**src/rtl/serial_dip_scanner_pkg.sv**
```systemverilog
// rtl/serial_dip_scanner_pkg.sv - shared types, defaults and field map for the switch-chain scanner
// Contents: scan FSM state enum, parameter defaults, field offsets in the
// default 24-bit word, and the bit-placement helper used by the deserialiser.
package serial_dip_scanner_pkg;

    typedef enum logic [1:0] {
        ST_IDLE   = 2'd0,
        ST_LOAD   = 2'd1,
        ST_SHIFT  = 2'd2,
        ST_COMMIT = 2'd3
    } scan_state_t;

    localparam int DEF_N_BITS         = 24;
    localparam int DEF_CLK_DIV        = 2;
    localparam int DEF_DEBOUNCE_SCANS = 3;

    // Board field map of the default 24-bit word.
    localparam int DIP16_LSB   = 8;
    localparam int DIP16_W     = 16;
    localparam int SWITCH5_LSB = 3;
    localparam int SWITCH5_W   = 5;

    // Destination index in the parallel word for the k-th bit shifted in.
    function automatic int bit_index(input int k, input int n, input bit msb_first);
        return msb_first ? (n - 1 - k) : k;
    endfunction

endpackage

```
**src/rtl/scan_debounce_filter.sv**
```systemverilog
// rtl/scan_debounce_filter.sv - cross-scan debounce and publish stage
// Ports:
//   i_CLK, i_RESET     : clock, synchronous active-high reset
//   i_RAW [N_BITS]     : word captured by the last scan
//   i_COMMIT           : one-cycle strobe, i_RAW is complete
//   o_DATA [N_BITS]    : published debounced word
//   o_CHANGED          : one-cycle pulse when o_DATA updates
//   o_STABLE_CNT       : consecutive identical scans, saturating
module scan_debounce_filter
    import serial_dip_scanner_pkg::*;
#(
    parameter int N_BITS         = DEF_N_BITS,
    parameter int DEBOUNCE_SCANS = DEF_DEBOUNCE_SCANS,
    localparam int SW            = $clog2(DEBOUNCE_SCANS + 1)
) (
    input  logic              i_CLK,
    input  logic              i_RESET,
    input  logic [N_BITS-1:0] i_RAW,
    input  logic              i_COMMIT,
    output logic [N_BITS-1:0] o_DATA,
    output logic              o_CHANGED,
    output logic [SW-1:0]     o_STABLE_CNT
);

    localparam logic [SW-1:0] CNT_MAX = SW'(DEBOUNCE_SCANS);

    logic [N_BITS-1:0] prev_raw;
    logic [SW-1:0]     cnt_next;

    // A zero count means no scan since reset, so the first scan never
    // matches the reset value of prev_raw.
    always_comb begin
        cnt_next = SW'(1);
        if (o_STABLE_CNT != '0 && i_RAW == prev_raw) begin
            cnt_next = (o_STABLE_CNT >= CNT_MAX) ? CNT_MAX : o_STABLE_CNT + SW'(1);
        end
    end

    always_ff @(posedge i_CLK) begin
        if (i_RESET) begin
            prev_raw     <= '0;
            o_STABLE_CNT <= '0;
            o_DATA       <= '0;
            o_CHANGED    <= 1'b0;
        end else begin
            o_CHANGED <= 1'b0;
            if (i_COMMIT) begin
                prev_raw     <= i_RAW;
                o_STABLE_CNT <= cnt_next;
                if (cnt_next >= CNT_MAX && i_RAW != o_DATA) begin
                    o_DATA    <= i_RAW;
                    o_CHANGED <= 1'b1;
                end
            end
        end
    end

endmodule

```
**src/rtl/serial_dip_scanner.sv**
```systemverilog
// rtl/serial_dip_scanner.sv - 74HC165-style switch chain reader with debounce
// Ports:
//   i_CLK, i_RESET     : clock, synchronous active-high reset
//   i_SCAN_EN          : continuous back-to-back scanning while high
//   i_SCAN_REQ         : single-scan request, honoured only when idle
//   i_SDATA            : serial data from the chain
//   o_LOAD_N, o_SCLK   : chain parallel load (active low) and serial clock
//   o_DATA [N_BITS]    : debounced switch word
//   o_CHANGED          : pulse when o_DATA updates
//   o_SCAN_DONE        : pulse at the end of every scan
//   o_BUSY             : high whenever the FSM is not idle
module serial_dip_scanner
    import serial_dip_scanner_pkg::*;
#(
    parameter int N_BITS         = DEF_N_BITS,
    parameter int CLK_DIV        = DEF_CLK_DIV,
    parameter int DEBOUNCE_SCANS = DEF_DEBOUNCE_SCANS,
    parameter int MSB_FIRST      = 1
) (
    input  logic              i_CLK,
    input  logic              i_RESET,
    input  logic              i_SCAN_EN,
    input  logic              i_SCAN_REQ,
    input  logic              i_SDATA,
    output logic              o_LOAD_N,
    output logic              o_SCLK,
    output logic [N_BITS-1:0] o_DATA,
    output logic              o_CHANGED,
    output logic              o_SCAN_DONE,
    output logic              o_BUSY
);

    localparam int PW = $clog2(CLK_DIV + 1);
    localparam int BW = $clog2(N_BITS + 1);
    localparam int IW = (N_BITS > 1) ? $clog2(N_BITS) : 1;
    localparam int SW = $clog2(DEBOUNCE_SCANS + 1);

    localparam logic [PW-1:0] PH_LAST  = PW'(CLK_DIV - 1);
    localparam logic [BW-1:0] BIT_LAST = BW'(N_BITS - 1);

    scan_state_t       state;
    logic [PW-1:0]     ph;
    logic [BW-1:0]     bit_cnt;
    logic [N_BITS-1:0] raw;
    logic [IW-1:0]     idx;
    logic [SW-1:0]     stable_cnt;

    always_comb begin
        idx = IW'(bit_index(int'(bit_cnt), N_BITS, MSB_FIRST != 0));
    end

    // All outputs are registered and change together with the state, so
    // o_BUSY is set/cleared on the same edge that leaves/enters IDLE.
    always_ff @(posedge i_CLK) begin
        if (i_RESET) begin
            state       <= ST_IDLE;
            ph          <= '0;
            bit_cnt     <= '0;
            raw         <= '0;
            o_LOAD_N    <= 1'b1;
            o_SCLK      <= 1'b0;
            o_SCAN_DONE <= 1'b0;
            o_BUSY      <= 1'b0;
        end else begin
            o_SCAN_DONE <= 1'b0;
            case (state)
                ST_IDLE: begin
                    if (i_SCAN_EN || i_SCAN_REQ) begin
                        state    <= ST_LOAD;
                        ph       <= '0;
                        o_LOAD_N <= 1'b0;
                        o_BUSY   <= 1'b1;
                    end
                end
                ST_LOAD: begin
                    if (ph == PH_LAST) begin
                        state    <= ST_SHIFT;
                        ph       <= '0;
                        bit_cnt  <= '0;
                        o_LOAD_N <= 1'b1;
                        o_SCLK   <= 1'b0;
                    end else begin
                        ph <= ph + PW'(1);
                    end
                end
                ST_SHIFT: begin
                    if (ph == PH_LAST) begin
                        ph <= '0;
                        if (!o_SCLK) begin
                            // End of low phase: the chain output has settled
                            // since the previous rising edge.
                            raw[idx] <= i_SDATA;
                            o_SCLK   <= 1'b1;
                        end else begin
                            o_SCLK <= 1'b0;
                            if (bit_cnt == BIT_LAST) begin
                                state <= ST_COMMIT;
                            end else begin
                                bit_cnt <= bit_cnt + BW'(1);
                            end
                        end
                    end else begin
                        ph <= ph + PW'(1);
                    end
                end
                ST_COMMIT: begin
                    o_SCAN_DONE <= 1'b1;
                    ph          <= '0;
                    if (i_SCAN_EN) begin
                        state    <= ST_LOAD;
                        o_LOAD_N <= 1'b0;
                    end else begin
                        state  <= ST_IDLE;
                        o_BUSY <= 1'b0;
                    end
                end
                default: begin
                    state <= ST_IDLE;
                end
            endcase
        end
    end

    scan_debounce_filter #(
        .N_BITS         (N_BITS),
        .DEBOUNCE_SCANS (DEBOUNCE_SCANS)
    ) u_filter (
        .i_CLK        (i_CLK),
        .i_RESET      (i_RESET),
        .i_RAW        (raw),
        .i_COMMIT     (state == ST_COMMIT),
        .o_DATA       (o_DATA),
        .o_CHANGED    (o_CHANGED),
        .o_STABLE_CNT (stable_cnt)
    );

endmodule

```
**config.mk**
```make
export PLATFORM = ihp-sg13g2
export DESIGN_NAME = serial_dip_scanner
export DESIGN_NICKNAME = d
export VERILOG_FILES = /design/src/rtl/serial_dip_scanner_pkg.sv /design/src/rtl/scan_debounce_filter.sv /design/src/rtl/serial_dip_scanner.sv
export SDC_FILE = /design/constraint.sdc
export NUM_CORES = 1
export LEC_CHECK = 0
export BUFFER_PORTS_ARGS = -buffer_cell sg13g2_buf_4
export CAP_MARGIN = 20
export CORE_UTILIZATION = 60
export CTS_CLUSTER_SIZE = 8
export DETAILED_ROUTE_END_ITERATION = 8
export GPL_TIMING_DRIVEN = 0
export MAX_ROUTING_LAYER = Metal4
export PLACE_DENSITY = 0.82
export SKIP_CTS_REPAIR_TIMING = 1
export SYNTH_ARGS = -nofsm -noshare
export SYNTH_HDL_FRONTEND = slang
export SYNTH_SLANG_ARGS = --single-unit
```
**constraint.sdc**
```tcl
create_clock -name i_CLK -period 2.43 [get_ports i_CLK]
set_input_delay 0.486 -clock i_CLK [delete_from_list [all_inputs] [get_ports i_CLK]]
set_output_delay 0.486 -clock i_CLK [all_outputs]
set_load 0.02 [all_outputs]
```
-- Yosys cells after proc, flatten, opt, wreduce, memory -nomap -nowiden
Cells that the tools add are included.
- flip-flop bits (word level): 88
- input bits: 5
- output and inout bits: 29
- add/subtract/negate cells: 4
- $lt $le $gt $ge: 4
- equal/unequal tests: 15
- multiplexer cells: 33
- bitwise gates (word level): 2
- reductions and logical operators: 18
- operators by type and width (cell ; number):
    $bwmux 24 ; 1
    $eq 24x24->1 ; 1
    $ne 24x24->1 ; 1
    $mux 5 ; 4
    $mux 2 ; 9
    $ne 2x2->1 const B ; 8
    $mux 1 ; 12
    $pmux 5 s2 ; 1
    $reduce_and 5->1 ; 2
    $reduce_and 3->1 ; 3
    $pmux 2 s4 ; 1
    $lt 5x6->1 const B ; 1
    $pmux 2 s3 ; 1
    $reduce_bool 2->1 ; 3
    $add 5x1->5 const B ; 1
    $demux 1 s5 ; 1
    $eq 5x5->1 const B ; 1
    $ge 5x1->1 const B ; 1
    $sub 5x5->5 const A ; 1
    $add 2x1->2 const B ; 2
    $eq 2x1->1 const B ; 2
    $eq 2x2->1 const B ; 2
    $ge 2x2->1 const B ; 2
    $pmux 1 s2 ; 2
    other kinds (9) ; 13

-- Depth between registers and ports, before layout
Gate-level depths: netlist of the first run.
- word-level depth: 6
- mapped depth: 10
- depth with buffers taken out: 6

-- Cells and area by module
Synthesis of the first run repeated with hierarchy kept, for this count alone.
- cell total of the unflattened synthesis: 515
- area total of the unflattened synthesis: 8701.9 µm²
- modules (own cells, without submodules) (module ; instances ; cells each ; area each (µm²) ; seq. area each (µm²)):
    scan_debounce_filter ; 1 ; 297 ; 5113.0 ; 2498.4
    serial_dip_scanner ; 1 ; 218 ; 3588.9 ; 1812.6

-- Worst setup path before layout of the first run
Ideal clock, no wire load.
- kind: register -> register
- start: register u_filter.o_DATA[6]
- end: register u_filter.o_DATA[10]
- setup time: 0.126 ns
- arrival: 1.163 ns
- required time: 2.304 ns
- slack: 1.141 ns
- cell stages (with the launch flop): 9
- buffers on the path: 2
- cell sequence: dfrbpq_1 xnor2_1 nand4_1 nor4_1 and3_1 buf_4 buf_2 o21ai_1 a21oi_1
- longest elaborated chain between the ends: 3
- RTL lines (element ; line ; RTL):
    start, declared ; scan_debounce_filter.sv:20 ; output logic [N_BITS-1:0] o_DATA,
    start signal, assigned ; scan_debounce_filter.sv:51 ; o_DATA <= i_RAW;
    $ne 24x24->1 ; scan_debounce_filter.sv:50 ; if (cnt_next >= CNT_MAX && i_RAW != o_DATA) begin
    $logic_and 1x1->1 ; scan_debounce_filter.sv:50 ;
    $reduce_and 2->1 (no line) ; -- ;
Every way passes these cells.
A chain may end at the register's enable or synchronous reset.

-- Final worst setup path of the first run
- start: register raw[3]
- end: register u_filter.o_DATA[5]
- longest elaborated chain between the ends: 6
- RTL lines (element ; line ; RTL):
    start, declared ; serial_dip_scanner.sv:44 ; logic [N_BITS-1:0] raw;
    start signal, assigned by index ; serial_dip_scanner.sv:92 ; raw[idx] <= i_SDATA;
    $eq 24x24->1 ; scan_debounce_filter.sv:34 ; if (o_STABLE_CNT != '0 && i_RAW == prev_raw) begin
    $logic_and 1x1->1 ; scan_debounce_filter.sv:34 ;
    $mux 2 ; scan_debounce_filter.sv:34 ;
    $ge 2x2->1 ; scan_debounce_filter.sv:50 ;
    $logic_and 1x1->1 * ; scan_debounce_filter.sv:50 ;
    $reduce_and 2->1 (no line) * ; -- ;
Mark *: on every way between the ends. The rest lies on a longest branch, timed or not.

==> impl_summary.md, run 1 <==
Timing
The final critical-path share of the clock period is 80.5%. The setup TNS is 0 ns. Clock skew on the completed layout was measured at 0.00476 ns. The headroom to the max-slew limit is 82.2%. The number of max-fanout violations in the final report is 1. At the pin with the least slew margin, the transition time is 0.445 ns. Setup violations remaining at the end of the flow were counted as 0. Setup repair after global routing left no endpoint under its margin. The final critical delay including setup and external delays is 1.96 ns. The max-slew violation count is 0. The hold violation count in the final report is 0. The maximum frequency from static timing analysis is 0.511 GHz.

Synthesis
Sequential elements use 50.0% of the synthesized area. The number of warnings printed during yosys synthesis is 1. The average size of a mapped cell is 16.5 um^2.

The synthesized flop and latch total is 88. The gate count after technology mapping is 521. After synthesis, the netlist uses 33 different library cells. The summed instance area of the synthesized netlist is 8620 um^2.

CTS
The number of H-tree branching levels is 4. Counting the buffers created by CTS gives 17. The clock latency reported for the late side of the worst-skew pair is 0.34 ns. No sink is reached through more buffers than the 2 on the longest clock path.

For this design, the sink count on the clock tree is 88. The clock tree from TritonCTS is built. The buffer type at the clock tree root is buf_4. The clock-pin slew of the registers on the worst-case setup and hold paths is 0.04 ns.

Critical path
The capture point of the critical path is u_filter.o_DATA[5]$_SDFFE_PP0P_. For the worst flop-to-flop path, the logic depth is 9. The element type at the critical path start is a register.

Along the worst path, the maximum fanout reaches 8. The signal arrival time at the worst endpoint is 2.16 ns. The setup slack of the most critical reg-to-reg path is approximately 0.47 ns.

The classification of the worst setup path is reg2reg. The worst path required time is 2.63 ns. The critical path starts at raw[3]$_SDFFE_PP0P_. The launch instance of the worst register-to-register path is raw[3]$_SDFFE_PP0P_. In this run the critical register-to-register path is captured at u_filter.o_DATA[5]$_SDFFE_PP0P_. The endpoint type of the worst setup path is a register.

GRT
The first-pass GRT wire length is 28000 um. The maximum number of pins on one net before global-route repair is 17. The total routing resource utilization after global routing is 14.4%. The initial antenna violation count is 0. The via count of the first global-routing pass came to 4102. The leftover overflow at the end of global routing is 0.

Floorplan
The area of the placeable core is 14000 um^2. For this configuration, the core starts out at a cell density of 61.5%. The tap cell instance count is 0. The die covers 24000 um^2. The initialized floorplan defines 31 standard-cell rows. The die span in y is 155 um. The x dimension of the die is 155 um. 34 I/O pins were placed.

Flow run
Max-cap violations in this run came to 0.

Run status
The final reports fail on max-fanout violations. The flow ran to the end, but the final reports show violations.

Finish
The antenna diode count is 0. The net count of the finished layout is 691. The fraction of layout instances using a drive strength above 1 is 10.3%.

The top cell types in the final layout, fill and taps aside, are 88 x dfrbpq_1, 88 x tiehi, 75 x nand2_1, 75 x a21oi_1, 56 x buf_1. The filler cell count in the final layout is 609. The final instance count without filler cells is between 600 and 700. The area growth from synthesis to layout is 20.0%.

Routing
After detailed routing, the average wire length per cell comes to 25.3 um. After detailed routing, the total wire length is 17500 um. The detail route stage leaves a number of antenna-violating nets equal to 0. The average vias per placed instance is 6.17. The vias after detailed routing is 4270. For this run, design rule violations remaining after detail routing come to 0. The first TritonRoute pass finished after 5 iterations. The DRC marker count from the first detailed-route iteration is 270.

Power
The maximum vdd ir drop is 6.52 mV. The power density over the cells is around 290 nW/um^2. Summed over all cells, the static leakage comes to 295 nW.

Place
Port buffering added 31 buffers. Routability-driven placement finished with a final weighted congestion of 0.569. The detailed-placement wirelength estimate is around 14000 um. Including well taps, the total number of placed cells is around 670.

Hold path
The path class of the tightest hold or removal check is reg2reg.
metal layers:
metal | GRT usage, % | routed length (um) | up-vias
Metal5 | - | 0 | -
Metal4 | 0.533 | 1390 | 0
Metal3 | 14.6 | 7090 | 241
Metal2 | 28.1 | 9040 | 1937
Metal1 | - | - | 2092
cell families after synthesis:
family                 count (synthesis)  share of synthesized area [%]
XOR/XNOR                              51                           8.59
multiplexers                           8                           1.68
AO/OA/AOI/OAI                        120                           12.8
flip-flops                            88                           50.0
other                                  1                         0.0842
buffers and inverters                 49                           6.40
AND/OR/NAND/NOR                      204                           20.4
registers in the layout, indices dropped and copies added (netlist names), 2 cells and up:
signal and count:
u_filter.prev_raw 24, u_filter.o_DATA 24, state 2, bit_cnt 5, u_filter.o_STABLE_CNT 2, ph 2
raw 24
worst min-delay path by stage:
stage / startpoint / endpoint / slack [ns] / cells past startpoint
floorplan: ph[1]$_SDFFE_PP0P_ / ph[1]$_SDFFE_PP0P_ / 0.26 / 2
global placement: ph[1]$_SDFFE_PP0P_ / ph[1]$_SDFFE_PP0P_ / 0.28 / 2
detailed placement: ph[1]$_SDFFE_PP0P_ / ph[1]$_SDFFE_PP0P_ / 0.28 / 2
CTS: ph[1]$_SDFFE_PP0P_ / ph[1]$_SDFFE_PP0P_ / 0.30 / 2
global route: ph[1]$_SDFFE_PP0P_ / ph[1]$_SDFFE_PP0P_ / 0.31 / 2
finish: ph[1]$_SDFFE_PP0P_ / ph[1]$_SDFFE_PP0P_ / 0.29 / 2
power by group:
part / internal [mW] / switching, mW
combinational: 0.0269 / 0.0689
clock: 0.507 / 0.378
sequential: 1.97 / 0.00312
critical path, cell delays in order, from the launching register on:
cell and delay (ns):
dfrbpq_1 0.26, xnor2_1 0.19, nand4_1 0.24, nor4_2 0.33, and3_1 0.21, buf_8 0.10, buf_16 0.07, buf_1 0.16
nand3_1 0.15, a21oi_1 0.12
through the flow:
stage	util (%)	worst slack, ns	hold WS [ns]	area, um^2	total power, mW
global placement	69.3	0.783	0.277	9700	2.07
global route	73.8	0.347	0.311	10300	3.03
finish	73.8	0.474	0.295	10300	2.95
detailed placement	70.7	0.548	0.285	9900	2.08
CTS	73.8	0.497	0.297	10300	2.96
floorplan	-	1.14	0.262	9250	2.05
Yosys cell counts, drive strengths merged:
cell	count	share of area, %
a21o	2	0.29
nand4	12	1.5
tiehi	1	0.084
nor2b	11	1.2
nand2	75	6.3
and2	4	0.42
nor4	4	0.63
nor2	23	2.0
o21ai	42	4.4
nand3b	3	0.44
a221oi	1	0.17
and4	1	0.17
nand3	46	4.8
nor3	10	1.2
buf	44	6.0
mux2	8	1.7
xnor2	43	7.2
a21oi	75	7.9
and3	3	0.44
or2	3	0.32
xor2	8	1.3
nand2b	9	0.95
inv	5	0.36
dfrbpq	88	50
final cells by class:
cell class	count	area, um^2	area share [%]
flip-flops and latches	88	4310	41.7
clock inverters	8	43.5	0.421
multi-input cells	383	3750	36.3
tie cells	88	639	6.18
plain buffers	44	521	5.04
inverters	5	30.8	0.298
clock buffers	17	392	3.79
repair buffers	59	653	6.32
Power figures use the tool's default switching activity.
==> run 2, diff against run 1 <==
Settings changed: CORE_UTILIZATION 60 to 54, PLACE_DENSITY 0.82 to 0.78.
Clock period 2.43 ns to 1.6 ns, I/O delays scaled along.
==> run 2 against run 1 <==
  * The flow still finishes with violations (max-fanout violations)
  * Sequential cell count unchanged
  * Critical path depth unchanged
  * Largest power group unchanged
  * Via count down 1.6%
  * Routed wire length up 1.0%
==> impl_summary.md, run 2 (synthesized netlist as in run 1, its figures left out) <==
Run status
Result of the run: finished, violations left (unchanged). Failing checks: max-fanout violations (unchanged).

Critical path
The signal arrival time at the worst endpoint was 1.77 ns (was 2.16 ns). The worst path required time is 1.82 ns (was 2.63 ns). The classification of the worst setup path is reg2reg (unchanged). The maximum fanout along the worst path is 8 (unchanged). The endpoint type of the worst setup path is a register (unchanged). The element type at the critical path start is a register (unchanged).

Floorplan
The die span in y is 161 um (was 155 um). The initial core utilization is 54.9% (was 61.5%). The tap cell instance count is 0 (unchanged).

The total I/O pin count is 34 (unchanged). The cell row count is 33 (was 31). The x dimension of the die is 161 um (was 155 um).

The area of the die is 26000 um^2 (was 24000 um^2). The area of the placeable core is 15700 um^2 (was 14000 um^2).

CTS
The maximum clock insertion buffer count is 2 (unchanged). The number of buffers added by the clock tree synthesis step is 17 (unchanged). The number of H-tree branching levels came to 4 (unchanged). The buffer type at the clock tree root is buf_4 (unchanged).

The clock tree from TritonCTS is built (unchanged). The sink count of the clock tree is 88 (unchanged). The clock latency reported for the late side of the worst-skew pair came to 0.34 ns (about the same).

The clock-pin slew of the registers on the worst-case setup and hold paths was 0.03 ns (was 0.04 ns).

Place
The count of input and output buffers is 31 (unchanged). The area after detailed placement came to 9900 um^2 (unchanged). The global placement routability congestion is 0.584 (was 0.569). The worst-case setup slack after placement was -0.278 ns (was 0.548 ns).

The detailed-placement wirelength estimate was 13600 um (was 13800 um).

Routing
The routed length on Metal2 is 8980 um (was 9040 um). The vias after detailed routing was 4200 (was 4270). The total detailed-routing wirelength is 17700 um (was 17500 um). The average vias per placed instance is 5.96 (was 6.17).

The total iterations of the first detailed-routing run was 4 (was 5). The DRC marker count from the first detailed-route iteration was 320 (was 270). The average wire per cell in the routed design is 25.1 um (was 25.3 um). The wire length on Metal4 is 1310 um (was 1390 um). The detailed-route DRC error count is 0 (unchanged).

The total Metal3 wirelength after detailed routing is 7410 um (was 7090 um). The final antenna-violating net count is 0 (unchanged).

Timing
The total setup violations reported at the end of the flow is 0 (unchanged). The max-slew violation count is 0 (unchanged). RSZ-0062 raised after global routing: true (was false).

The final critical-path share of the clock period is 97.3% (was 80.5%). The final worst setup slack is 0.0440 ns (was 0.474 ns). The headroom to the max-slew limit is 79.8% (was 82.2%).

The number of max-fanout violations in the final report is 1 (unchanged). The maximum frequency from static timing analysis was 0.643 GHz (was 0.511 GHz). The final critical delay including setup and external delays is 1.56 ns (was 1.96 ns). The actual slew at the worst max-slew pin is 0.506 ns (was 0.445 ns). The hold violation count in the final report came to 0 (unchanged). The worst-case clock skew was 0.00389 ns (was 0.00476 ns). The final-layout worst hold slack is 0.230 ns (was 0.295 ns).

Finish
The relative area change from synthesis to final layout came to 24.3% (was 20.0%). Most used cells in the layout excluding fill and tap cells: 88 x tiehi, 75 x nand2_1, 73 x a21oi_1, 65 x dfrbpq_1, 59 x buf_1 (was 88 x dfrbpq_1, 88 x tiehi, 75 x nand2_1, 75 x a21oi_1, 56 x buf_1). The antenna diode count is 0 (unchanged).

The count of nets after finishing was 704 (was 691). The share of the core filled with cells in the final layout is 68.3% (was 73.8%). The multi-input logic area is 3780 um^2 (was 3750 um^2).

The total area of sequential cells is 4350 um^2 (was 4310 um^2). The cell area after layout was 10700 um^2 (was 10300 um^2). The leading cell type in the layout, fill and taps excluded is tiehi. Biggest registers after layout: raw: 24 flops, u_filter.o_DATA: 24 flops, u_filter.prev_raw: 24 flops (unchanged). The fraction of layout instances using a drive strength above 1 is 15.5% (was 10.3%). The filler cell count in the final layout is 768 (was 609).

GRT
The via count of the first global-routing pass came to 4165 (was 4102). The busiest metal layer after global routing is Metal2 (unchanged). The maximum number of pins on one net before global-route repair is 17 (unchanged). The first-pass GRT wire length came to 27900 um (was 28000 um). The Metal4 capacity usage during global routing came to 0.420% (was 0.533%).

The total routing resource utilization after global routing is 13.1% (was 14.4%). The Metal3 track demand over resource came to 13.8% (was 14.6%). The initial antenna violation count is 0 (unchanged). The leftover overflow at the end of global routing came to 0 (unchanged). The global routing usage on Metal2 is 24.8% (was 28.1%).

Power
The power density over the cells is 419 nW/um^2 (was 285 nW/um^2). The static power due to leakage is 371 nW (was 295 nW). The maximum vdd ir drop is 6.39 mV (was 6.52 mV). The overall power after layout is 4.49 mW (was 2.95 mW).

Flow run
The number of violations of the max-capacitance limit came to 0 (unchanged).

Hold path
The worst min-delay path class is in2reg (was reg2reg).
-- run 2: cell count changes in the layout (fill, tap and decap cells not counted), moves of 3 or more --
cell / change
buf_1: +3
buf_16: +4
buf_4: +4
dfrbpq_1: -23
dfrbpq_2: +23
-- run 2: layout make-up --
type                       instances  share of cell area (%)
sequential                        88                    40.6
multi-input combinational        383                    35.3
timing repair buffer              72                    8.82
tie                               88                    5.96
buffer                            44                    4.88
clock buffer                      17                    3.66
clock inverter                     8                   0.407
inverter                           5                   0.322
-- run 2: through the flow --
step                      cells  setup TNS (ns)
after CTS                   692           -4.39
final                       705               0
after detailed placement    667           -4.11
after global placement      639        -0.00256
after global routing        705          -0.294
after floorplan             608               0
-- run 2: per-layer routing --
layer	vias to the layer above	share of wire, %
Metal4	0	7.4
Metal1	2118	-
Metal2	1882	51
Metal3	200	42
Metal5	-	0
-- run 2: power by group --
part	internal, mW	switching [mW]
clock network	0.769	0.576
logic	0.0449	0.104
registers	2.99	0.00529
total	3.80	0.685
-- run 2: worst max-delay path: stages (launching register included) --
cell and delay [ns]:
dfrbpq_2 0.24, xnor2_1 0.11, nand4_1 0.20, nor4_2 0.19
and3_1 0.17, buf_4 0.12, buf_2 0.10, buf_4 0.12
o21ai_1 0.10, a21oi_2 0.08
-- run 2: path summary, 6_finish.rpt --
check	startpoint	to	slack, ns	cells past startpoint
hold reg to reg	ph[1]$_SDFFE_PP0P_	ph[1]$_SDFFE_PP0P_	0.30	2
hold / removal	i_SCAN_REQ	ph[1]$_SDFFE_PP0P_	0.23	4
setup / recovery	raw[18]$_SDFFE_PP0P_	u_filter.o_DATA[17]$_SDFFE_PP0P_	0.04	9
setup reg to reg	raw[18]$_SDFFE_PP0P_	u_filter.o_DATA[17]$_SDFFE_PP0P_	0.04	9
==> run 3, diff against run 2 <==
Settings changed: ABC_AREA set to 1.
==> run 3 against run 2 <==
  * Sequential cell count unchanged
  * Largest cell class unchanged
  * Non-clock buffer count down 24
  * Sequential power grew 7.7%
  * Hold slack gained 0.011 ns
  * The run still ends with max-fanout violations unresolved
  * Worst setup slack worse by 0.011 ns
  * Count of clock-buffer cells in the layout is the same
  * Final cell count up 4.1%
==> impl_summary.md, run 3 <==
Run status
Result of the run: finished, violations left (unchanged). Failing checks: max-fanout violations (unchanged).

Synthesis
The most frequently used flop master after synthesis is dfrbpq_1 (unchanged). The synthesized flop and latch total is 88 (unchanged). The average size of a mapped cell was 15.1 um^2 (was 16.5 um^2). The number of warnings printed during yosys synthesis was 1 (unchanged). The summed instance area of the synthesized netlist is 8430 um^2 (was 8620 um^2). List of most frequent post-synthesis cells: 88 x dfrbpq_1, 78 x nand2_1, 60 x a21oi_1, 59 x inv_1, 42 x o21ai_1 (was 88 x dfrbpq_1, 75 x a21oi_1, 75 x nand2_1, 46 x nand3_1, 43 x xnor2_1). The share of the synthesized area in the top cell type is 51.2% (was 50.0%). The sequential fraction of the synthesis area was 51.2% (was 50.0%). The most numerous cell in the Yosys netlist is dfrbpq_1 (unchanged). The gate count after technology mapping is 557 (was 521). The cell type with the highest aggregate area in the netlist is dfrbpq_1 (unchanged). The number of distinct standard cells referenced by the synthesized netlist is 23 (was 33). Cells taking the most area after synthesis: dfrbpq_1 51%, nand2_1 6.7%, a21oi_1 6.5% (was dfrbpq_1 50%, a21oi_1 7.9%, xnor2_1 7.2%).

CTS
The maximum clock insertion buffer count is 2 (unchanged). The number of buffers added by the clock tree synthesis step came to 17 (unchanged). The buffer type at the clock tree root is buf_4 (unchanged). The sink count of the clock tree came to 88 (unchanged). The clock latency reported for the late side of the worst-skew pair is 0.34 ns (about the same). The clock-pin slew of the registers on the worst-case setup and hold paths is 0.04 ns (was 0.03 ns). The number of H-tree branching levels was 4 (unchanged). The clock tree from TritonCTS is built (unchanged).

GRT
The global routing usage on Metal2 is 22.5% (was 24.8%). The Metal3 track demand over resource is 13.4% (was 13.8%). The initial antenna violation count was 0 (unchanged). The Metal4 capacity usage during global routing is 0.834% (was 0.420%). The first-pass GRT wire length is 26200 um (was 27900 um). The busiest metal layer after global routing was Metal2 (unchanged). The via count of the first global-routing pass is 4131 (was 4165).

The total routing resource utilization after global routing is 12.4% (was 13.1%). The maximum number of pins on one net before global-route repair came to 17 (unchanged). The leftover overflow at the end of global routing was 0 (unchanged).

Timing
The final critical-path share of the clock period is 97.9% (was 97.3%). The headroom to the max-slew limit is 83.8% (was 79.8%). The final critical delay including setup and external delays is 1.57 ns (was 1.56 ns).

The hold violation count in the final report is 0 (unchanged). The max-slew violation count is 0 (unchanged). The maximum frequency from static timing analysis is 0.638 GHz (was 0.643 GHz). The number of max-fanout violations in the final report was 1 (unchanged). The worst-case clock skew is 0.0107 ns (was 0.00389 ns). The total setup violations reported at the end of the flow is 0 (unchanged). The actual slew at the worst max-slew pin is 0.405 ns (was 0.506 ns).

Finish
The leading cell type in the layout, fill and taps excluded is tiehi (unchanged). The total area of sequential cells is 4320 um^2 (was 4350 um^2). The count of nets after finishing is 733 (was 704).

The relative area change from synthesis to final layout is 21.9% (was 24.3%). The antenna diode count is 0 (unchanged). The multi-input logic area is 3570 um^2 (was 3780 um^2).

The fraction of layout instances using a drive strength above 1 is 10.8% (was 15.5%). The filler cell count in the final layout is 724 (was 768). Biggest registers after layout: raw: 24 flops, u_filter.o_DATA: 24 flops, u_filter.prev_raw: 24 flops (unchanged). The final instance count without filler cells was 734 (was 705). Most used cells in the layout excluding fill and tap cells: 88 x tiehi, 85 x dfrbpq_1, 77 x nand2_1, 65 x inv_1, 60 x a21oi_1 (was 88 x tiehi, 75 x nand2_1, 73 x a21oi_1, 65 x dfrbpq_1, 59 x buf_1).

Critical path
The maximum fanout along the worst path was 7 (was 8). The timing startpoint of the critical path is raw[3]$_SDFFE_PP0P_ (was raw[18]$_SDFFE_PP0P_). The signal arrival time at the worst endpoint is 1.78 ns (was 1.77 ns).

The launch instance of the worst register-to-register path was raw[3]$_SDFFE_PP0P_ (was raw[18]$_SDFFE_PP0P_). The element type at the critical path start is a register (unchanged). The classification of the worst setup path is reg2reg (unchanged). The endpoint type of the worst setup path is a register (unchanged). The worst path required time is 1.81 ns (was 1.82 ns).

Floorplan
The x dimension of the die was 160 um (was 161 um). The tap cell instance count is 0 (unchanged). The total I/O pin count was 34 (unchanged). The area of the placeable core is 15000 um^2 (was 15700 um^2). The die span in y is 160 um (was 161 um). The cell row count is 32 (was 33). The initial core utilization is 56.0% (was 54.9%). The area of the die is 25600 um^2 (was 26000 um^2).

Routing
The DRC marker count from the first detailed-route iteration was 263 (was 320). The average wire per cell in the routed design was 22.3 um (was 25.1 um). The total detailed-routing wirelength is 16400 um (was 17700 um). The detailed-route DRC error count is 0 (unchanged).

The final antenna-violating net count is 0 (unchanged). The vias after detailed routing was 4105 (was 4200). The average vias per placed instance is 5.59 (was 5.96). The total iterations of the first detailed-routing run is 5 (was 4).

Place
The cell total after placement is 697 (was 667). The global placement routability congestion is 0.597 (was 0.584). The count of input and output buffers is 31 (unchanged). The detailed-placement wirelength estimate was 12900 um (was 13600 um).

Flow run
The number of violations of the max-capacitance limit is 0 (unchanged).

Power
The static power due to leakage is 355 nW (was 371 nW). The maximum vdd ir drop came to 12.3 mV (was 6.39 mV). The power density over the cells is 509 nW/um^2 (was 419 nW/um^2).

The overall power after layout is 5.23 mW (was 4.49 mW).

Hold path
The worst min-delay path class is in2reg (unchanged). The start point of the worst min-delay path is i_SCAN_REQ (unchanged).
## run 3: cell type report
class	instances	area share, %
sequential	88	42.0
buffer	27	2.14
clock inverter	8	0.424
timing repair buffer	65	7.39
inverter	60	3.23
tie	88	6.22
clock buffer	17	3.82
multi-input combinational	381	34.7
## run 3: logic make-up after synthesis
kind of cell	after synthesis	synth area share, %
XOR/XNOR	46	7.92
AND/OR/NAND/NOR	230	22.8
buffers and inverters	87	6.50
AO/OA/AOI/OAI	105	11.5
other	1	0.0861
flip-flops	88	51.2
## run 3: report_power, final
part	internal [mW]	total [mW]	switching, mW
Clock	0.769	1.34	0.568
Combinational	0.230	0.660	0.429
Sequential	3.17	3.23	0.0628
## run 3: final timing paths
| path | end | slack [ns] | cells after the start |
|---|---|---|---|
| max | u_filter.o_DATA[1]$_SDFFE_PP0P_ | 0.03 | 12 |
| min | ph[0]$_SDFFE_PP0P_ | 0.24 | 4 |
| max reg2reg | u_filter.o_DATA[1]$_SDFFE_PP0P_ | 0.03 | 12 |
| min reg2reg | ph[1]$_SDFFE_PP0P_ | 0.29 | 2 |
## run 3: metal layers
layer   routed length (um)  part of all wire, %  vias up
Metal3                6960                   42      137
Metal5                   0                    0        -
Metal1                   -                    -     2142
Metal4                 995                  6.1        0
Metal2                8450                   51     1826
## run 3: per-stage QoR
stage	util, %	cell area [um^2]	hold slack (ns)	TNS, ns	setup slack [ns]
detailed placement	64.3	9670	0.281	-1.46	-0.115
global route	68.3	10300	0.231	-0.0321	-0.0174
finish	68.3	10300	0.242	0	0.0329
floorplan	-	9060	0.255	0	0.396
CTS	67.2	10100	0.231	-1.70	-0.136
global placement	63.2	9510	0.269	0	0.0317
## run 3: critical path, stage by stage, from the launching register on
cell and delay (ns):
dfrbpq_1 0.25, xnor2_1 0.12, nand2_1 0.07, nor2_1 0.11
nand3_1 0.16, nor3_2 0.18, nand2_2 0.14, buf_1 0.10
buf_1 0.07, buf_1 0.06, buf_1 0.06, nand2b_1 0.04
nor2b_1 0.09
